## config.mk

```make
export PLATFORM = ihp-sg13g2
export DESIGN_NAME = cluster_fifo_read_sequencer_flat
export DESIGN_NICKNAME = d
export VERILOG_FILES = /design/src/rtl/cluster_sync_pkg.sv /design/src/rtl/cluster_fifo_read_sequencer_if.sv /design/src/rtl/cluster_out_skid_buf.sv /design/src/rtl/cluster_fifo_read_sequencer.sv /design/src/flat_wrapper.sv
export SDC_FILE = /design/constraint.sdc
export NUM_CORES = 1
export LEC_CHECK = 0
export ABC_AREA = 1
export ABC_CLOCK_PERIOD_IN_PS = 3360
export BUFFER_PORTS_ARGS = -buffer_cell sg13g2_buf_2
export CORE_ASPECT_RATIO = 1.5
export CORE_MARGIN = 24
export CORE_UTILIZATION = 54
export CTS_BUF_LIST = sg13g2_buf_8
export CTS_CLUSTER_DIAMETER = 60
export DETAILED_ROUTE_END_ITERATION = 12
export GPL_TIMING_DRIVEN = 0
export PLACE_DENSITY = 0.84
export SLEW_MARGIN = 30
export SYNTH_ARGS = -nofsm -noshare
export SYNTH_HDL_FRONTEND = slang
export SYNTH_HIERARCHICAL = 1
export SYNTH_SLANG_ARGS = --single-unit
```

## constraint.sdc

```tcl
create_clock -name clk -period 3.36 [get_ports clk]
set_input_delay 0 -clock clk [delete_from_list [all_inputs] [get_ports clk]]
set_output_delay 0 -clock clk [all_outputs]
set_load 0.01 [all_outputs]
```

## src/rtl/cluster_sync_pkg.sv

```systemverilog
// Shared types for the cluster sync path: per-cluster decisions, availability codes,
// sequencer states and a small popcount helper.
package cluster_sync_pkg;

  localparam int CLUSTER_COUNT_DEFAULT = 4;

  typedef enum logic [1:0] {
    WAIT = 2'd0,
    TX   = 2'd1,
    DROP = 2'd2
  } evt_ctrl_e;

  typedef enum logic [1:0] {
    E_NOT_AV = 2'd0,
    EHDR_AV  = 2'd1,
    M_AV     = 2'd2,
    EFTR_AV  = 2'd3
  } evt_avail_e;

  typedef enum logic [1:0] {
    S_IDLE    = 2'd0,
    S_ACTIVE  = 2'd1,
    S_STALLED = 2'd2
  } seq_state_e;

  function automatic logic [5:0] popcount32(input logic [31:0] v);
    logic [5:0] n;
    n = 6'd0;
    for (int i = 0; i < 32; i++) begin
      n = n + {5'd0, v[i]};
    end
    return n;
  endfunction

endpackage

```

## src/rtl/cluster_fifo_read_sequencer_if.sv

```systemverilog
// Handshake bundle between the cluster FIFOs, the sync engine, the sequencer and the link port.
interface cluster_fifo_read_sequencer_if #(
  parameter int DATA_WIDTH     = 65,
  parameter int TOTAL_CLUSTERS = cluster_sync_pkg::CLUSTER_COUNT_DEFAULT,
  parameter int SEL_WIDTH      = 3,
  parameter int CNT_WIDTH      = 32
);
  logic [TOTAL_CLUSTERS-1:0][1:0]            evt_ctrl;
  logic [SEL_WIDTH-1:0]                      cluster_sel;
  logic [TOTAL_CLUSTERS-1:0][DATA_WIDTH-1:0] fifo_dout;
  logic [TOTAL_CLUSTERS-1:0]                 fifo_empty;
  logic [TOTAL_CLUSTERS-1:0]                 fifo_rd_en;
  logic [DATA_WIDTH-1:0]                     out_data;
  logic                                      out_valid;
  logic                                      out_ready;
  logic [CNT_WIDTH-1:0]                      tx_word_cnt;
  logic [CNT_WIDTH-1:0]                      drop_word_cnt;
  logic                                      stall_err;
  logic                                      busy;

  modport master (
    input  evt_ctrl, cluster_sel, fifo_dout, fifo_empty, out_ready,
    output fifo_rd_en, out_data, out_valid, tx_word_cnt, drop_word_cnt, stall_err, busy
  );

  modport slave (
    output evt_ctrl, cluster_sel, fifo_dout, fifo_empty, out_ready,
    input  fifo_rd_en, out_data, out_valid, tx_word_cnt, drop_word_cnt, stall_err, busy
  );
endinterface

```

## src/rtl/cluster_out_skid_buf.sv

```systemverilog
// Two-entry in-order valid/ready buffer; head register drives the output directly so
// out_data cannot change while a word waits for out_ready.
module cluster_out_skid_buf #(
  parameter int DATA_WIDTH = 65
) (
  input  logic                  clk,
  input  logic                  rst_n,
  input  logic                  srst_n,
  input  logic                  push_valid,
  input  logic [DATA_WIDTH-1:0] push_data,
  output logic                  out_valid,
  output logic [DATA_WIDTH-1:0] out_data,
  input  logic                  out_ready,
  output logic [1:0]            buf_cnt
);

  logic [DATA_WIDTH-1:0] head_q, head_d, tail_q, tail_d;
  logic [1:0]            cnt_q, cnt_d;
  logic                  valid_q, valid_d;
  logic                  pop;

  assign pop       = valid_q && out_ready;
  assign out_valid = valid_q;
  assign out_data  = head_q;
  assign buf_cnt   = cnt_q;

  // Next head/tail/count from push and pop; the caller never pushes into a full buffer.
  always_comb begin
    head_d = head_q;
    tail_d = tail_q;
    cnt_d  = cnt_q;
    if (!srst_n) begin
      head_d = '0;
      tail_d = '0;
      cnt_d  = 2'd0;
    end else begin
      case ({push_valid, pop})
        2'b10: begin
          if (cnt_q == 2'd0) begin
            head_d = push_data;
            cnt_d  = 2'd1;
          end else begin
            tail_d = push_data;
            cnt_d  = 2'd2;
          end
        end
        2'b01: begin
          head_d = tail_q;
          cnt_d  = cnt_q - 2'd1;
        end
        2'b11: begin
          if (cnt_q == 2'd1) begin
            head_d = push_data;
          end else begin
            head_d = tail_q;
            tail_d = push_data;
          end
        end
        default: begin
          cnt_d = cnt_q;
        end
      endcase
    end
    valid_d = (cnt_d != 2'd0);
  end

  // Buffer state registers.
  always_ff @(posedge clk or negedge rst_n) begin
    if (!rst_n) begin
      head_q  <= '0;
      tail_q  <= '0;
      cnt_q   <= 2'd0;
      valid_q <= 1'b0;
    end else begin
      head_q  <= head_d;
      tail_q  <= tail_d;
      cnt_q   <= cnt_d;
      valid_q <= valid_d;
    end
  end

endmodule

```

## src/rtl/cluster_fifo_read_sequencer.sv

```systemverilog
// Applies WAIT/TX/DROP decisions to the cluster FIFOs: TX words go through the output
// buffer to the link, DROP words are discarded; traffic counters and a starvation watchdog.
module cluster_fifo_read_sequencer
  import cluster_sync_pkg::*;
#(
  parameter int DATA_WIDTH     = 65,
  parameter int TOTAL_CLUSTERS = CLUSTER_COUNT_DEFAULT,
  parameter int SEL_WIDTH      = 3,
  parameter int CNT_WIDTH      = 32,
  parameter int STALL_TIMEOUT  = 1024
) (
  input  logic                          clk,
  input  logic                          rst_n,
  input  logic                          srst_n,
  cluster_fifo_read_sequencer_if.master bus
);

  localparam int IDX_W   = (TOTAL_CLUSTERS > 1) ? $clog2(TOTAL_CLUSTERS) : 1;
  localparam int STALL_W = $clog2(STALL_TIMEOUT + 1);
  localparam logic [STALL_W-1:0] STALL_MAX = STALL_W'(STALL_TIMEOUT);

  logic                      in_reset, sel_ok, sel_is_tx, sel_empty, tx_pop;
  logic [IDX_W-1:0]          sel_idx;
  logic [TOTAL_CLUSTERS-1:0] drop_pop, rd_en;
  logic [1:0]                buf_cnt;

  seq_state_e           state_q, state_d;
  logic [STALL_W-1:0]   stall_cnt_q, stall_cnt_d;
  logic                 stall_err_q, stall_err_d;
  logic [CNT_WIDTH-1:0] tx_cnt_q, tx_cnt_d, drop_cnt_q, drop_cnt_d;

  assign sel_ok  = bus.cluster_sel < SEL_WIDTH'(TOTAL_CLUSTERS);
  assign sel_idx = bus.cluster_sel[IDX_W-1:0];

  // Pop decisions; buf_cnt is a register so out_ready never reaches fifo_rd_en combinationally.
  always_comb begin
    in_reset  = !rst_n || !srst_n;
    sel_is_tx = 1'b0;
    sel_empty = 1'b1;
    if (sel_ok) begin
      sel_is_tx = (bus.evt_ctrl[sel_idx] == TX);
      sel_empty = bus.fifo_empty[sel_idx];
    end else begin
      sel_is_tx = 1'b0;
      sel_empty = 1'b1;
    end
    tx_pop   = sel_is_tx && !sel_empty && (buf_cnt < 2'd2) && !in_reset;
    drop_pop = '0;
    rd_en    = '0;
    for (int i = 0; i < TOTAL_CLUSTERS; i++) begin
      drop_pop[i] = (bus.evt_ctrl[i] == DROP) && !bus.fifo_empty[i] && !in_reset;
      rd_en[i]    = drop_pop[i] || (tx_pop && (sel_idx == IDX_W'(i)));
    end
  end

  cluster_out_skid_buf #(.DATA_WIDTH(DATA_WIDTH)) u_out_buf (
    .clk        (clk),
    .rst_n      (rst_n),
    .srst_n     (srst_n),
    .push_valid (tx_pop),
    .push_data  (bus.fifo_dout[sel_idx]),
    .out_valid  (bus.out_valid),
    .out_data   (bus.out_data),
    .out_ready  (bus.out_ready),
    .buf_cnt    (buf_cnt)
  );

  // Sequencer FSM, traffic counters and starvation watchdog.
  always_comb begin
    state_d     = state_q;
    stall_cnt_d = '0;
    stall_err_d = stall_err_q;
    tx_cnt_d    = tx_cnt_q + CNT_WIDTH'(tx_pop);
    drop_cnt_d  = drop_cnt_q + CNT_WIDTH'(popcount32(32'(drop_pop)));
    if (!srst_n) begin
      state_d     = S_IDLE;
      stall_err_d = 1'b0;
      tx_cnt_d    = '0;
      drop_cnt_d  = '0;
    end else begin
      case (state_q)
        S_IDLE: begin
          if (sel_is_tx) state_d = S_ACTIVE;
          else           state_d = S_IDLE;
        end
        S_ACTIVE: begin
          if (!sel_is_tx)     state_d = S_IDLE;
          else if (sel_empty) state_d = S_STALLED;
          else                state_d = S_ACTIVE;
        end
        S_STALLED: begin
          if (!sel_is_tx) begin
            state_d = S_IDLE;
          end else if (!sel_empty) begin
            state_d = S_ACTIVE;
          end else begin
            state_d     = S_STALLED;
            stall_cnt_d = (stall_cnt_q == STALL_MAX) ? STALL_MAX : stall_cnt_q + STALL_W'(1);
          end
        end
        default: begin
          state_d = S_IDLE;
        end
      endcase
      if (stall_cnt_d == STALL_MAX) stall_err_d = 1'b1;
      else                          stall_err_d = stall_err_q;
    end
  end

  // Control and statistics registers.
  always_ff @(posedge clk or negedge rst_n) begin
    if (!rst_n) begin
      state_q     <= S_IDLE;
      stall_cnt_q <= '0;
      stall_err_q <= 1'b0;
      tx_cnt_q    <= '0;
      drop_cnt_q  <= '0;
    end else begin
      state_q     <= state_d;
      stall_cnt_q <= stall_cnt_d;
      stall_err_q <= stall_err_d;
      tx_cnt_q    <= tx_cnt_d;
      drop_cnt_q  <= drop_cnt_d;
    end
  end

  assign bus.fifo_rd_en    = rd_en;
  assign bus.tx_word_cnt   = tx_cnt_q;
  assign bus.drop_word_cnt = drop_cnt_q;
  assign bus.stall_err     = stall_err_q;
  assign bus.busy          = (state_q != S_IDLE) || (buf_cnt != 2'd0);

endmodule

```

## src/flat_wrapper.sv

```systemverilog
// flat-port wrapper written by rule: the top's interface ports become plain ports
module cluster_fifo_read_sequencer_flat import cluster_sync_pkg::*;
#(
  parameter int DATA_WIDTH     = 65,
  parameter int TOTAL_CLUSTERS = CLUSTER_COUNT_DEFAULT,
  parameter int SEL_WIDTH      = 3,
  parameter int CNT_WIDTH      = 32,
  parameter int STALL_TIMEOUT  = 1024
)
  (clk, rst_n, srst_n, bus_evt_ctrl, bus_cluster_sel, bus_fifo_dout, bus_fifo_empty, bus_out_ready, bus_fifo_rd_en, bus_out_data, bus_out_valid, bus_tx_word_cnt, bus_drop_word_cnt, bus_stall_err, bus_busy);
  cluster_fifo_read_sequencer_if #(.DATA_WIDTH(DATA_WIDTH), .TOTAL_CLUSTERS(TOTAL_CLUSTERS), .SEL_WIDTH(SEL_WIDTH), .CNT_WIDTH(CNT_WIDTH)) bus_i ();
  input  logic clk;
  input  logic rst_n;
  input  logic srst_n;
  input wire logic [$bits(bus_i.evt_ctrl)-1:0] bus_evt_ctrl;
  input wire logic [$bits(bus_i.cluster_sel)-1:0] bus_cluster_sel;
  input wire logic [$bits(bus_i.fifo_dout)-1:0] bus_fifo_dout;
  input wire logic [$bits(bus_i.fifo_empty)-1:0] bus_fifo_empty;
  input wire logic [$bits(bus_i.out_ready)-1:0] bus_out_ready;
  output wire logic [$bits(bus_i.fifo_rd_en)-1:0] bus_fifo_rd_en;
  output wire logic [$bits(bus_i.out_data)-1:0] bus_out_data;
  output wire logic [$bits(bus_i.out_valid)-1:0] bus_out_valid;
  output wire logic [$bits(bus_i.tx_word_cnt)-1:0] bus_tx_word_cnt;
  output wire logic [$bits(bus_i.drop_word_cnt)-1:0] bus_drop_word_cnt;
  output wire logic [$bits(bus_i.stall_err)-1:0] bus_stall_err;
  output wire logic [$bits(bus_i.busy)-1:0] bus_busy;
  assign bus_i.evt_ctrl = bus_evt_ctrl;
  assign bus_i.cluster_sel = bus_cluster_sel;
  assign bus_i.fifo_dout = bus_fifo_dout;
  assign bus_i.fifo_empty = bus_fifo_empty;
  assign bus_i.out_ready = bus_out_ready;
  assign bus_fifo_rd_en = bus_i.fifo_rd_en;
  assign bus_out_data = bus_i.out_data;
  assign bus_out_valid = bus_i.out_valid;
  assign bus_tx_word_cnt = bus_i.tx_word_cnt;
  assign bus_drop_word_cnt = bus_i.drop_word_cnt;
  assign bus_stall_err = bus_i.stall_err;
  assign bus_busy = bus_i.busy;
  cluster_fifo_read_sequencer #(.DATA_WIDTH(DATA_WIDTH), .TOTAL_CLUSTERS(TOTAL_CLUSTERS), .SEL_WIDTH(SEL_WIDTH), .CNT_WIDTH(CNT_WIDTH), .STALL_TIMEOUT(STALL_TIMEOUT)) u_core (.clk(clk), .rst_n(rst_n), .srst_n(srst_n), .bus(bus_i));
endmodule
```

### Yosys cells after proc, flatten, opt, wreduce, memory -nomap -nowiden

Index checks and enable logic that the tools add are counted.
W data, S select, Z words.

* register bits after elaboration: 211
* bits of input ports: 279
* logic and storage cells: 114

* $add $sub $neg: 7
* magnitude comparators: 3
* equal/unequal tests: 22
* multiplexer cells: 34
* reductions and logical operators: 39

Operator list (count)
* $mux W65: 7
* $pmux W65 S3: 1
* $bmux W65 S2: 1
* $pmux W65 S2: 1
* $mux W11: 6
* $mux W32: 2
* $add A32 B1 Y32: 1
* $add A32 B6 Y32: 1
* $eq A11 B11 Y1 const B: 2
* $eq A2 B2 Y1 const B: 9
* $logic_and A1 B1 Y1: 16
* $add A6 B1 Y6: 2
* $mux W2: 6
* $add A11 B1 Y11 const B: 1
* $eq A2 B1 Y1 const B: 5
* $ne A3 B3 Y1 const B: 3
* $logic_not A1 Y1: 8
* $pmux W2 S2: 2
* $logic_not A2 Y1: 3
* $logic_or A1 B1 Y1: 6
* $mux W1: 6
* $reduce_bool A2 Y1: 3
* $bmux W2 S2: 1
* $ne A4 B1 Y1 const B: 1
* 11 further kinds: 11

### Longest topological paths before layout

Gate-level depths: netlist of the first run.

* word-level depth: 11
* gate-level depth with buffers: 31
* mapped depth without buffers: 31

### By module

The synthesis of the first run kept the hierarchy.

Modules (own cells, without submodules)
* cluster_out_skid_buf: instances 1, cells each 882, area each 13179.8 µm², seq. area each 6515.5 µm²
* cluster_fifo_read_sequencer: instances 1, cells each 704, area each 9219.4 µm², seq. area each 3821.1 µm²

### Least setup slack after synthesis of the first run

OpenSTA, ideal clock, no wires.

* kind: reg2reg
* start point: register u_core.drop_cnt_q[0], in the netlist u_core/bus.drop_word_cnt[0]
* end point: register u_core.drop_cnt_q[31], in the netlist u_core/bus.drop_word_cnt[31]
* setup time: 0.119 ns
* data arrival time: 2.496 ns
* data required time: 3.241 ns
* slack: 0.745 ns
* stages on the path, launching flop included: 22
* buffers on the path: 0
* period minus slack after synthesis: 2.615 ns
* cells stage by stage: dfrbpq_1 nand3_1 nand3_1 nand2_1 nor2_1 a21oi_2 nor2b_2 nor2b_2 nor3_2 nand4_1 nor3_2 nand4_1 nor3_2 nand3_1 nor3_2 nand3_1 nor3_2 nand3_1 nor3_2 nand2_2 nand2b_2 nor2b_2

* longest elaborated chain between the ends: 2

RTL lines
* start: declaration: RTL line cluster_fifo_read_sequencer.sv:30 `logic [CNT_WIDTH-1:0] tx_cnt_q, tx_cnt_d, drop_cnt_q, drop_cnt_d;`
* start signal: assignment: RTL line cluster_fifo_read_sequencer.sv:123 `drop_cnt_q <= drop_cnt_d;`
* $add A32 B6 Y32: RTL line cluster_fifo_read_sequencer.sv:74 `drop_cnt_d = drop_cnt_q + CNT_WIDTH'(popcount32(32'(drop_pop)));`
* $mux W32: RTL line cluster_fifo_read_sequencer.sv:75 `if (!srst_n) begin`
* via u_core.drop_cnt_d[31]: RTL line cluster_fifo_read_sequencer.sv:30

The timed path passes the listed nets, and every way through them passes these cells.
A chain may end at the register's enable or synchronous reset.

### Final worst setup path of the first run

* start point: input port srst_n
* end point: register u_core.drop_cnt_q[31], in the netlist u_core/bus.drop_word_cnt[31]

* longest elaborated chain between the ends: 9

RTL lines
* start: declaration: RTL line flat_wrapper.sv:14 `input logic srst_n;`
* $logic_not A1 Y1: RTL line cluster_fifo_read_sequencer.sv:37 `in_reset = !rst_n || !srst_n;`
* $logic_or A1 B1 Y1: RTL line cluster_fifo_read_sequencer.sv:37
* $logic_not A1 Y1: RTL line cluster_fifo_read_sequencer.sv:51 `drop_pop[i] = (bus.evt_ctrl[i] == DROP) && !bus.fifo_empty[i] && !in_reset;`
* $logic_and A1 B1 Y1: RTL line cluster_fifo_read_sequencer.sv:51
* $add A1 B1 Y2: RTL line cluster_sync_pkg.sv:30 `n = n + {5'd0, v[i]};`
* $add A6 B1 Y6 (2 in series): RTL line cluster_sync_pkg.sv:30
* $add A32 B6 Y32: RTL line cluster_fifo_read_sequencer.sv:74
* $mux W32 *: RTL line cluster_fifo_read_sequencer.sv:75
* via u_core.drop_cnt_d[31]: RTL line cluster_fifo_read_sequencer.sv:30

Mark *: on every way through the listed nets, which the timed path passes. The rest lies on a longest branch.

==> results of run 1 <==
Yosys cell counts, types with 14 or more instances:
cell type  instances  area [um2]
nand2_1          377        2740
nand3_1          222        2010
dfrbpq_1         211       10300
inv_1            155         844
a22oi_1          133        1440
nand2b_1          89         807
nor2_1            88         639
nor3_1            60         544
buf_1             58         421
nand2b_2          48         697
buf_2             20         181
o21ai_1           15         136
a21oi_1           14         127
worst reg2reg max path, delay by kind of cell, from the launching register on:
family / cells / stage delay, ns
AO/OA/AOI/OAI: 1 / 0.06
flip-flops: 1 / 0.21
AND/OR/NAND/NOR: 20 / 2.65
repair_timing:
item / CTS / global route
endpoints found under the setup margin: 13 / 17
pin swaps: 3 / 12
endpoints found under the hold margin: 7 / 0
hold buffers: 3 / 0
resized for setup: 1 / 8
setup buffers: 2 / 19
flip-flops by register name, summed over array words and instances, names as in the netlist:
name and count:
u_core/u_out_buf/buf_cnt 2, u_core/u_out_buf/tail_q 65, u_core/bus.tx_word_cnt 32, u_core/bus.drop_word_cnt 32, u_core/state_q 2, u_core/stall_cnt_q 11
u_core/bus.stall_err 1, u_core/u_out_buf/out_valid 1, u_core/u_out_buf/out_data 65
layout make-up:
class	instances	area (um2)
buffer	104	1250
clock buffer	34	802
fill	2004	12600
multi-input combinational	1113	9980
clock inverter	4	30.8
timing repair buffer	573	4950
inverter	158	865
sequential	211	10300
kinds of logic after synthesis:
kind of cell    after synthesis
compound gates              165
xor+xnor                      3
buf+inv                     262
flops                       211
simple gates                945
power groups by stage:
stage | sequential, mW | clock (mW) | combinational (mW)
2_1_floorplan | 3.63 | 0 | 0.483
3_3_place_gp | 3.65 | 0 | 0.804
3_5_place_dp | 3.63 | 0 | 0.893
4_1_cts | 3.60 | 1.40 | 0.899
5_1_grt | 3.60 | 1.48 | 0.990
6_report | 3.60 | 1.39 | 0.915
through the flow:
| stage | area (um2) | setup slack (ns) |
|---|---|---|
| after global routing | 28200 | -0.0389 |
| after global placement | 26200 | -2.04 |
| final | 28200 | 0.139 |
| after detailed placement | 27100 | -0.589 |
| after CTS | 28000 | 0.00841 |
| after floorplan | 22400 | 0.745 |
worst max-delay path by stage:
stage / from / to / slack, ns / cells past startpoint
after floorplan: u_core/bus.drop_word_cnt[0]$_DFF_PN0_ / u_core/bus.drop_word_cnt[31]$_DFF_PN0_ / 0.75 / 21
after global placement: rst_n / u_core/bus.drop_word_cnt[31]$_DFF_PN0_ / -2.04 / 20
after detailed placement: rst_n / u_core/bus.drop_word_cnt[31]$_DFF_PN0_ / -0.59 / 27
after CTS: rst_n / u_core/bus.drop_word_cnt[31]$_DFF_PN0_ / 0.008 / 26
after global routing: rst_n / u_core/bus.drop_word_cnt[31]$_DFF_PN0_ / -0.04 / 26
final: srst_n / u_core/bus.drop_word_cnt[31]$_DFF_PN0_ / 0.14 / 25
metal layers:
metal	vias up	track usage (%)	share of wire, %
Metal5	-	0	0.0044
Metal4	4	1.04	8.5
Metal3	781	19.6	42
Metal2	6434	35.3	50
Metal1	6595	-	-
==> tab_implementation.tex, run 1 <==
\begin{tabular}{lr}
\hline
Metric & Value \\
\hline
\multicolumn{2}{l}{\textbf{Timing}} \\
Max frequency & 311 MHz \\
Number of max-slew violations in the final report & 0 \\
Min cycle time layout & 3.22 ns \\
Accumulated negative setup slack & 0 ns \\
Final hold violation count & 0 \\
Number of max-fanout violations in the final report & 0 \\
Post-Route Skew & 0.0136 ns \\
Hold Slack & 0.0732 ns \\
Worst slew slack as a fraction of its limit & 78.9\% \\
Slew at the pin closest to its max-slew limit & 0.528 ns \\
Final worst path period share & 95.8\% \\
Final number of setup-violating endpoints & 0 \\
\multicolumn{2}{l}{\textbf{Critical path}} \\
FF-to-FF End & u\_core/bus.drop\_word\_cnt[31]\$\_DFF\_PN0\_ \\
Type of the setup path with the least slack & in -> reg \\
Number of buffer and inverter stages on the critical path & 2 \\
Most common cell on crit path & nor3\_2 \\
Critical Path Slowest Stage Cell & dlygate4sd3\_1 \\
Depth of the most critical reg-to-reg path & 21 \\
Req. time, crit path & 3.50 ns \\
Type of element capturing the critical path & flip-flop \\
Maximum fanout encountered on the critical timing path & 8 \\
Worst Path Arrival & 3.36 ns \\
R2r setup slk & about 0.32 ns \\
CP max stage delay & around 0.38 ns \\
Type of origin of the critical path & input pin \\
Reg2Reg Launch Point & u\_core/bus.drop\_word\_cnt[0]\$\_DFF\_PN0\_ \\
CP top delay family & simple AND/OR/NAND/NOR gates \\
\multicolumn{2}{l}{\textbf{Pwr}} \\
Part of the total power dissipated in combinational logic & 15.5\% \\
Pwr per Cell Area & 209 nW/um2 \\
Sw frac & 20.1\% \\
Cell internal power dissipation & 4.72 mW \\
Clock network fraction of design power & 23.6\% \\
Net Sw Power & $\sim$1.2 mW \\
Proportion of power drawn by flip-flops and latches & approximately three fifths \\
Leakage power figure & 964 nW \\
Overall power consumption & between 5 and 6 mW \\
Maximum resistive drop on vdd & 0.00448 V \\
\multicolumn{2}{l}{\textbf{Cells and area}} \\
Synthesis-to-layout area growth & 25.9\% \\
Final-stage net count & about 2500 \\
Count of inserted antenna diode cells & 0 \\
Most common library cell in the layout ignoring fill and taps & buf\_2 \\
Post-route core utilization & 69.1\% \\
Leading cell types in the layout, fill and taps excluded & buf\_2, nand2\_1, nand3\_1, buf\_1, dfrbpq\_1 \\
Final cell count without fillers & 2197 \\
Share of layout cells above drive strength 1 & a little over a quarter \\
\multicolumn{2}{l}{\textbf{Detailed routing}} \\
Routed length on Metal2 & $\sim$34000 um \\
Router iterations before antenna repair & 5 \\
Vias after detailed routing & 13814 \\
Average wire per cell in the routed design & 31.1 um \\
Total wire length after detailed routing & 68400 um \\
Detailed router's first-iteration violation count & 1190 \\
Antenna-violating nets left & 0 \\
Metal3 Wirelength & 28600 um \\
Post-detailed-route DRC marker count & 0 \\
Total length of routed Metal4 wires & between 5000 and 6000 um \\
Avg Vias per Cell & 6.29 \\
\multicolumn{2}{l}{\textbf{Placement}} \\
Gpl congestion & 0.634 \\
Post-DP HPWL & 57600 um \\
\# placed instances & 2135 \\
Count of buffers inserted at the top-level ports & 413 \\
\multicolumn{2}{l}{\textbf{Yosys}} \\
Flops \& latches, synth & between 200 and 250 \\
Post-Synthesis Net Count & 1865 \\
Complex-gate fraction of the synthesized area & 7.80\% \\
Basic-gate share of the synthesized area counting and, or, nand and nor cells & 36.4\% \\
Number of cells produced by synthesis & between 1500 and 2000 \\
Netlist area before placement & 22400 um2 \\
Avg Cell Area, Syn & 14.1 um2 \\
Dominant combinational cell family by area after synthesis & simple AND/OR/NAND/NOR gates \\
Most used flip-flop cell after synthesis & dfrbpq\_1 \\
Sequential-to-total area share from yosys stat & 46.1\% \\
Mux share of post-synthesis cell area & 0\% \\
Warning count from the yosys run & 5 \\
XOR/XNOR Fraction of Synth Area & 0.194\% \\
Number of library cell types mapped by synthesis & 30 \\
\multicolumn{2}{l}{\textbf{CTS}} \\
Root cell of the clock tree & buf\_8 \\
Register clock-pin slew on the reported worst setup and hold paths & 0.03 ns \\
CTS tree & done \\
Sink count of the clock tree & 211 \\
H-tree depth reported by CTS & 2 \\
Number of buffers added by the clock tree synthesis step & 33 \\
Clk Latency, worst-skew pair & $\sim$0.27 ns \\
Maximum buffer depth of the clock tree & 3 \\
\multicolumn{2}{l}{\textbf{GRT}} \\
All-layer global routing usage & 13.6\% \\
Number of antenna violations at the first check in global routing & 0 \\
Maximum number of pins on one net before global-route repair & 11 \\
Number of global-route vias before repair & 12753 \\
Wire length of the first global-routing pass & about 100000 um \\
Global route total overflow & 0 \\
\multicolumn{2}{l}{\textbf{Worst hold path}} \\
Worst Hold Path Cells & 5 \\
Worst min path class & in -> reg \\
Endpoint with the worst hold slack & u\_core/state\_q[0]\$\_DFF\_PN0\_ \\
Worst hold start & bus\_cluster\_sel[2] \\
\multicolumn{2}{l}{\textbf{Die}} \\
Die X-Extent & 214 um \\
Tap cells & 0 \\
Die height & 297 um \\
Area of the die & around 64000 um2 \\
Initial core utilization & between 50\% and 60\% \\
Standard-cell rows & between 60 and 70 \\
Area of the placeable core & 40800 um2 \\
Ports & 415 \\
\multicolumn{2}{l}{\textbf{Status}} \\
Result of the run & finished clean \\
\multicolumn{2}{l}{\textbf{Job}} \\
MaxCap Viol Count & 0 \\
\hline
\end{tabular}
(Power assumes the default switching activity.)
==> run 2, diff against run 1 <==
ABC_CLOCK_PERIOD_IN_PS = 2800   (was 3360)
CORE_UTILIZATION = 49   (was 54)
PLACE_DENSITY = 0.8   (was 0.84)
clock period = 2.8 ns   (was 3.36 ns; I/O delays follow)
==> run 2 against run 1 <==
Routed wire length grew 5.3%. Count of clock-buffer cells in the layout down 1. Sequential cell count is the same. Core utilization down 3.6 points. Via count grew 3.7%. Combinational power grew 23%. Largest cell class unchanged. Total power is 20% higher. The run now ends with negative setup slack unresolved. Critical path depth increased by 9. Highest routed layer unchanged.
==> tab_implementation.tex, run 2 (synthesis results as in run 1) <==
\begin{tabular}{lr}
\hline
Metric & Value \\
\hline
\multicolumn{2}{l}{\textbf{CTS}} \\
Number of buffers added by the clock tree synthesis step & 32 \\
Sink count of the clock tree & 211 \\
Clk Latency, worst-skew pair & 0.28 ns \\
H-tree depth reported by CTS & 2 \\
CTS tree & done \\
Maximum buffer depth of the clock tree & 3 \\
Register clock-pin slew on the reported worst setup and hold paths & around 0.040 ns \\
Root cell of the clock tree & buf\_8 \\
\multicolumn{2}{l}{\textbf{Timing}} \\
Final number of setup-violating endpoints & 14 \\
Number of max-fanout violations in the final report & 0 \\
Final hold violation count & 0 \\
Unrepaired setup endpoints after global routing & yes \\
Slew at the pin closest to its max-slew limit & between 0.6 and 0.7 ns \\
Post-Route Skew & 0.0178 ns \\
Hold Slack & 0.0370 ns \\
Max frequency & 308 MHz \\
Final worst path period share & 116\% \\
Worst slew slack as a fraction of its limit & 74.9\% \\
Number of max-slew violations in the final report & 0 \\
Accumulated negative setup slack & -2.44 ns \\
Setup slack of the critical path after layout & -0.442 ns \\
Min cycle time layout & between 3 and 4 ns \\
\multicolumn{2}{l}{\textbf{Critical path}} \\
Most common cell on crit path & buf\_1 \\
Maximum fanout encountered on the critical timing path & 4 \\
CP max stage delay & 0.20 ns \\
Type of origin of the critical path & flip-flop \\
Worst Path Arrival & approximately 3.4 ns \\
Req. time, crit path & between 2 and 3 ns \\
Type of element capturing the critical path & flip-flop \\
Critical Path Slowest Stage Cell & dfrbpq\_2 \\
Type of the setup path with the least slack & reg -> reg \\
\multicolumn{2}{l}{\textbf{Placement}} \\
Gpl congestion & 0.630 \\
Worst Setup Slack post-DPL & -1.32 ns \\
Post-DP HPWL & 57500 um \\
Count of buffers inserted at the top-level ports & 413 \\
\multicolumn{2}{l}{\textbf{Pwr}} \\
Maximum resistive drop on vdd & approximately 0.010 V \\
Leakage power figure & 1150 nW \\
Pwr per Cell Area & 242 nW/um2 \\
\multicolumn{2}{l}{\textbf{Cells and area}} \\
Register Area & 10300 um2 \\
Leading cell types in the layout, fill and taps excluded & buf\_2, nand2\_1, buf\_1, nand3\_1, dfrbpq\_1 \\
Final-stage net count & between 2000 and 3000 \\
Count of inserted antenna diode cells & 0 \\
Most common library cell in the layout ignoring fill and taps & buf\_2 \\
Post-route core utilization & between 60 and 70\% \\
Synthesis-to-layout area growth & 31.0\% \\
Filler instances & 2279 \\
Multi-input gate area in the final layout & between 10000 and 15000 um2 \\
Share of layout cells above drive strength 1 & $\sim$27\% \\
\multicolumn{2}{l}{\textbf{Die}} \\
Area of the placeable core & 44800 um2 \\
Initial core utilization & 50.0\% \\
Tap cells & 0 \\
Die height & 310 um \\
Standard-cell rows & 68 \\
Area of the die & 69000 um2 \\
Ports & approximately 420 \\
Die X-Extent & 223 um \\
\multicolumn{2}{l}{\textbf{GRT}} \\
Number of global-route vias before repair & approximately 12000 \\
Global route total overflow & 0 \\
All-layer global routing usage & 12.3\% \\
Wire length of the first global-routing pass & $\sim$96000 um \\
Number of antenna violations at the first check in global routing & 0 \\
Maximum number of pins on one net before global-route repair & 9 \\
\multicolumn{2}{l}{\textbf{Detailed routing}} \\
Total wire length after detailed routing & a little over 70000 um \\
Router iterations before antenna repair & 5 \\
Detailed router's first-iteration violation count & about 1200 \\
Avg Vias per Cell & 6.16 \\
Post-detailed-route DRC marker count & 0 \\
Vias after detailed routing & 14328 \\
Antenna-violating nets left & 0 \\
Average wire per cell in the routed design & 31.0 um \\
\multicolumn{2}{l}{\textbf{Job}} \\
MaxCap Viol Count & 0 \\
\multicolumn{2}{l}{\textbf{Status}} \\
Violations in the final reports & negative setup slack \\
Result of the run & complete, but fails checks \\
\multicolumn{2}{l}{\textbf{Worst hold path}} \\
Worst min path class & in -> reg \\
\hline
\end{tabular}
## run 2: area by class of cell
| class | count | area share (%) |
|---|---|---|
| multi-input cells | 1113 | 34.5 |
| clock inverters | 3 | 0.0680 |
| repair buffers | 705 | 20.3 |
| inverters | 158 | 2.99 |
| clock buffers | 33 | 2.65 |
| plain buffers | 104 | 4.25 |
| flip-flops and latches | 211 | 35.2 |
## run 2: worst max-delay path: cells and delay by family (launching register included)
kind | cells | cell delay (ns)
flip-flops | 1 | 0.20
buffers and inverters | 29 | 2.22
AND/OR/NAND/NOR | 5 | 0.68
## run 2: per-layer routing
layer | wire length, um | global-route usage [%]
Metal2 | 33300 | 30.9
Metal3 | 30700 | 18.7
Metal4 | 7970 | 0.809
Metal5 | 75 | 0
## run 2: path summary, 6_finish.rpt
check	start	to	slack, ns	cells past startpoint
setup / recovery	u_core/bus.drop_word_cnt[0]$_DFF_PN0_	u_core/bus.drop_word_cnt[0]$_DFF_PN0_	-0.44	34
hold / removal	srst_n	u_core/bus.tx_word_cnt[19]$_DFF_PN0_	0.04	4
setup reg to reg	u_core/bus.drop_word_cnt[0]$_DFF_PN0_	u_core/bus.drop_word_cnt[0]$_DFF_PN0_	-0.44	34
hold reg to reg	u_core/u_out_buf/out_data[54]$_DFFE_PN0P_	u_core/u_out_buf/out_data[54]$_DFFE_PN0P_	0.29	2
max in group asynchronous	rst_n	u_core/u_out_buf/out_data[15]$_DFFE_PN0P_	1.84	5
min in group asynchronous	rst_n	u_core/bus.tx_word_cnt[21]$_DFF_PN0_	0.12	3
## run 2: power by group
part	total [mW]	internal, mW	switching [mW]
logic	1.13	0.511	0.623
registers	4.32	4.27	0.0498
clock network	1.64	0.873	0.768
total	7.09	5.65	1.44
## run 2: stage by stage
step | power [mW] | instances | area (um2)
4_1_cts | 7.03 | 2203 | 28200
3_3_place_gp | 5.35 | 1999 | 26200
2_1_floorplan | 4.94 | 1586 | 22400
5_1_grt | 7.31 | 2327 | 29300
6_report | 7.09 | 2327 | 29300
3_5_place_dp | 5.43 | 2136 | 27100
## run 2: repair_timing
action,CTS,global route
hold buffers,1,0
pin swaps,17,27
setup buffers,32,129
endpoints found under the setup margin,73,28
gates resized for setup,14,45
endpoints found under the hold margin,6,0
==> run 3, diff against run 2 <==
CELL_PAD_IN_SITES_DETAIL_PLACEMENT = 0   (was default)
CELL_PAD_IN_SITES_GLOBAL_PLACEMENT = 1   (was default)
CORE_UTILIZATION = 37   (was 49)
PLACE_DENSITY = default   (was 0.8)
PLACE_DENSITY_LB_ADDON = 0.1   (was default)
==> run 3 against run 2 <==
The run still ends with negative setup slack unresolved. Core utilization shrank 16 points. Register-to-register slack gained 0.33 ns. Hold slack worse by 0.026 ns. Sequential share of layout area is 0.30 points lower. Clock power grew 29%. Total power rose by 6.7%. Sequential cell count unchanged. Final area increased by 0.86%. Cell count about the same. Largest cell class unchanged.
==> tab_implementation.tex, run 3 (synthesis results as in run 1) <==
\begin{tabular}{lr}
\hline
Metric & Value \\
\hline
\multicolumn{2}{l}{\textbf{Status}} \\
Result of the run & complete, but fails checks \\
Violations in the final reports & negative setup slack \\
\multicolumn{2}{l}{\textbf{Cells and area}} \\
Post-route core utilization & 49.4\% \\
Leading cell types in the layout, fill and taps excluded & buf\_2, nand2\_1, buf\_1, nand3\_1, dfrbpq\_1 \\
Synthesis-to-layout area growth & 32.1\% \\
Final-stage net count & 2593 \\
Final cell count without fillers & approximately 2300 \\
Count of inserted antenna diode cells & 0 \\
Most common library cell in the layout ignoring fill and taps & buf\_2 \\
Share of layout cells above drive strength 1 & 27.7\% \\
\multicolumn{2}{l}{\textbf{Critical path}} \\
Type of the setup path with the least slack & reg -> reg \\
Most common cell on crit path & buf\_1 \\
Type of element capturing the critical path & flip-flop \\
Depth of the most critical reg-to-reg path & 36 \\
Setup crit start & u\_core/bus.drop\_word\_cnt[0]\$\_DFF\_PN0\_ \\
R2r setup slk & -0.11 ns \\
Worst Path Arrival & 3.09 ns \\
Req. time, crit path & 2.98 ns \\
Maximum fanout encountered on the critical timing path & 3 \\
Reg2Reg Launch Point & u\_core/bus.drop\_word\_cnt[0]\$\_DFF\_PN0\_ \\
Type of origin of the critical path & flip-flop \\
Critical Path Slowest Stage Cell & dfrbpq\_2 \\
CP max stage delay & around 0.2 ns \\
FF-to-FF End & u\_core/bus.drop\_word\_cnt[1]\$\_DFF\_PN0\_ \\
\multicolumn{2}{l}{\textbf{Detailed routing}} \\
Uppermost layer routed & Metal5 \\
Antenna-violating nets left & 0 \\
Detailed router's first-iteration violation count & 913 \\
Routed length on Metal2 & 40800 um \\
Metal3 Wirelength & about 34000 um \\
Avg Vias per Cell & 5.86 \\
Average wire per cell in the routed design & 33.9 um \\
Total wire length after detailed routing & 78900 um \\
Total length of routed Metal4 wires & 3610 um \\
Vias after detailed routing & 13623 \\
Post-detailed-route DRC marker count & 0 \\
Router iterations before antenna repair & 4 \\
\multicolumn{2}{l}{\textbf{GRT}} \\
Maximum number of pins on one net before global-route repair & 9 \\
Wire length of the first global-routing pass & 110000 um \\
Global route total overflow & 0 \\
Number of antenna violations at the first check in global routing & 0 \\
Number of global-route vias before repair & roughly 13000 \\
All-layer global routing usage & 11.5\% \\
\multicolumn{2}{l}{\textbf{Die}} \\
Tap cells & 0 \\
Standard-cell rows & 79 \\
Area of the die & between 80000 and 90000 um2 \\
Initial core utilization & 37.4\% \\
Ports & 415 \\
Die height & 349 um \\
Area of the placeable core & 59900 um2 \\
Die X-Extent & 249 um \\
\multicolumn{2}{l}{\textbf{CTS}} \\
Maximum buffer depth of the clock tree & 3 \\
Clk Latency, worst-skew pair & 0.30 ns \\
Root cell of the clock tree & buf\_8 \\
Register clock-pin slew on the reported worst setup and hold paths & $\sim$0.030 ns \\
Number of buffers added by the clock tree synthesis step & 40 \\
H-tree depth reported by CTS & 3 \\
CTS tree & done \\
Sink count of the clock tree & roughly 210 \\
\multicolumn{2}{l}{\textbf{Timing}} \\
Setup slack of the critical path after layout & -0.114 ns \\
Final hold violation count & 0 \\
Post-Route Skew & about 0.011 ns \\
Hold Slack & 0.0110 ns \\
Min cycle time layout & between 2 and 3 ns \\
Worst slew slack as a fraction of its limit & 78.0\% \\
Number of max-slew violations in the final report & 0 \\
Number of max-fanout violations in the final report & 0 \\
Final worst path period share & 104\% \\
Slew at the pin closest to its max-slew limit & approximately 0.55 ns \\
Unrepaired setup endpoints after global routing & yes \\
Max frequency & 343 MHz \\
Final number of setup-violating endpoints & 1 \\
\multicolumn{2}{l}{\textbf{Placement}} \\
Count of buffers inserted at the top-level ports & 413 \\
\# placed instances & 2135 \\
Post-DP HPWL & 63500 um \\
Gpl congestion & about 0.64 \\
\multicolumn{2}{l}{\textbf{Worst hold path}} \\
Worst min path class & in -> reg \\
Endpoint with the worst hold slack & u\_core/bus.tx\_word\_cnt[22]\$\_DFF\_PN0\_ \\
Worst hold start & srst\_n \\
Worst Hold Path Cells & 4 \\
\multicolumn{2}{l}{\textbf{Pwr}} \\
Maximum resistive drop on vdd & 0.00864 V \\
Leakage power figure & slightly above 2000 nW \\
Pwr per Cell Area & 256 nW/um2 \\
\multicolumn{2}{l}{\textbf{Job}} \\
MaxCap Viol Count & 0 \\
\hline
\end{tabular}
[run 3: changes by cell type in the layout (fill, tap and decap cells not counted), moves of 4 or more]
cell | previous run | this run
buf_1 | 338 | 313
nand2_1 | 366 | 362
nand2_2 | 18 | 22
buf_8 | 44 | 55
inv_4 | 1 | 5
dlygate4sd3_1 | 1 | 8
[run 3: how the worst max path moves through the flow]
stage	to	slack, ns
final	u_core/bus.drop_word_cnt[1]$_DFF_PN0_	-0.11
after detailed placement	u_core/bus.drop_word_cnt[31]$_DFF_PN0_	-1.30
after floorplan	u_core/bus.drop_word_cnt[31]$_DFF_PN0_	0.19
after global placement	u_core/bus.drop_word_cnt[31]$_DFF_PN0_	-3.15
after CTS	u_core/bus.drop_word_cnt[31]$_DFF_PN0_	-0.02
after global routing	u_core/bus.drop_word_cnt[1]$_DFF_PN0_	-0.33
[run 3: worst max-delay path, delay by kind of cell, from the launching register on]
family / cells / cell delay [ns]
compound gates: 1 / 0.11
flops: 1 / 0.20
buf+inv: 30 / 2.11
simple gates: 5 / 0.36
[run 3: timing repair]
action,4_1_cts,5_1_grt
pin swaps,20,30
setup buffers,80,69
gates resized for setup,19,42
endpoints found under the setup margin,71,29
hold buffers,7,1
hold endpoints to repair,8,3
cloned,0,0
[run 3: layout make-up]
type / instances / area (um2)
multi-input combinational: 1113 / 10100
inverter: 158 / 882
timing repair buffer: 686 / 5880
sequential: 211 / 10300
clock buffer: 45 / 1060
fill: 3708 / 30300
buffer: 104 / 1250
clock inverter: 9 / 72.6
[run 3: power breakdown]
part / switching [mW] / internal, mW / total [mW]
registers: 0.0480 / 4.27 / 4.32
logic: 0.637 / 0.502 / 1.14
clock network: 0.905 / 1.20 / 2.11
total: 1.59 / 5.97 / 7.57
[run 3: layer usage]
metal / up-vias / GRT usage [%]
Metal1: 6876 / -
Metal2: 6337 / 29.0
Metal3: 406 / 17.7
Metal4: 4 / 0.499
Metal5: - / 0
[run 3: through the flow]
stage                     power (mW)  setup TNS, ns  worst slack [ns]  cell area (um2)
after global routing            7.82          -2.33            -0.334            29600
final                           7.57         -0.114            -0.114            29600
after floorplan                 4.94              0             0.185            22400
after global placement          5.40        -376.04             -3.15            26200
after CTS                       7.57        -0.0191           -0.0191            29100
after detailed placement        5.47         -44.46             -1.30            27100
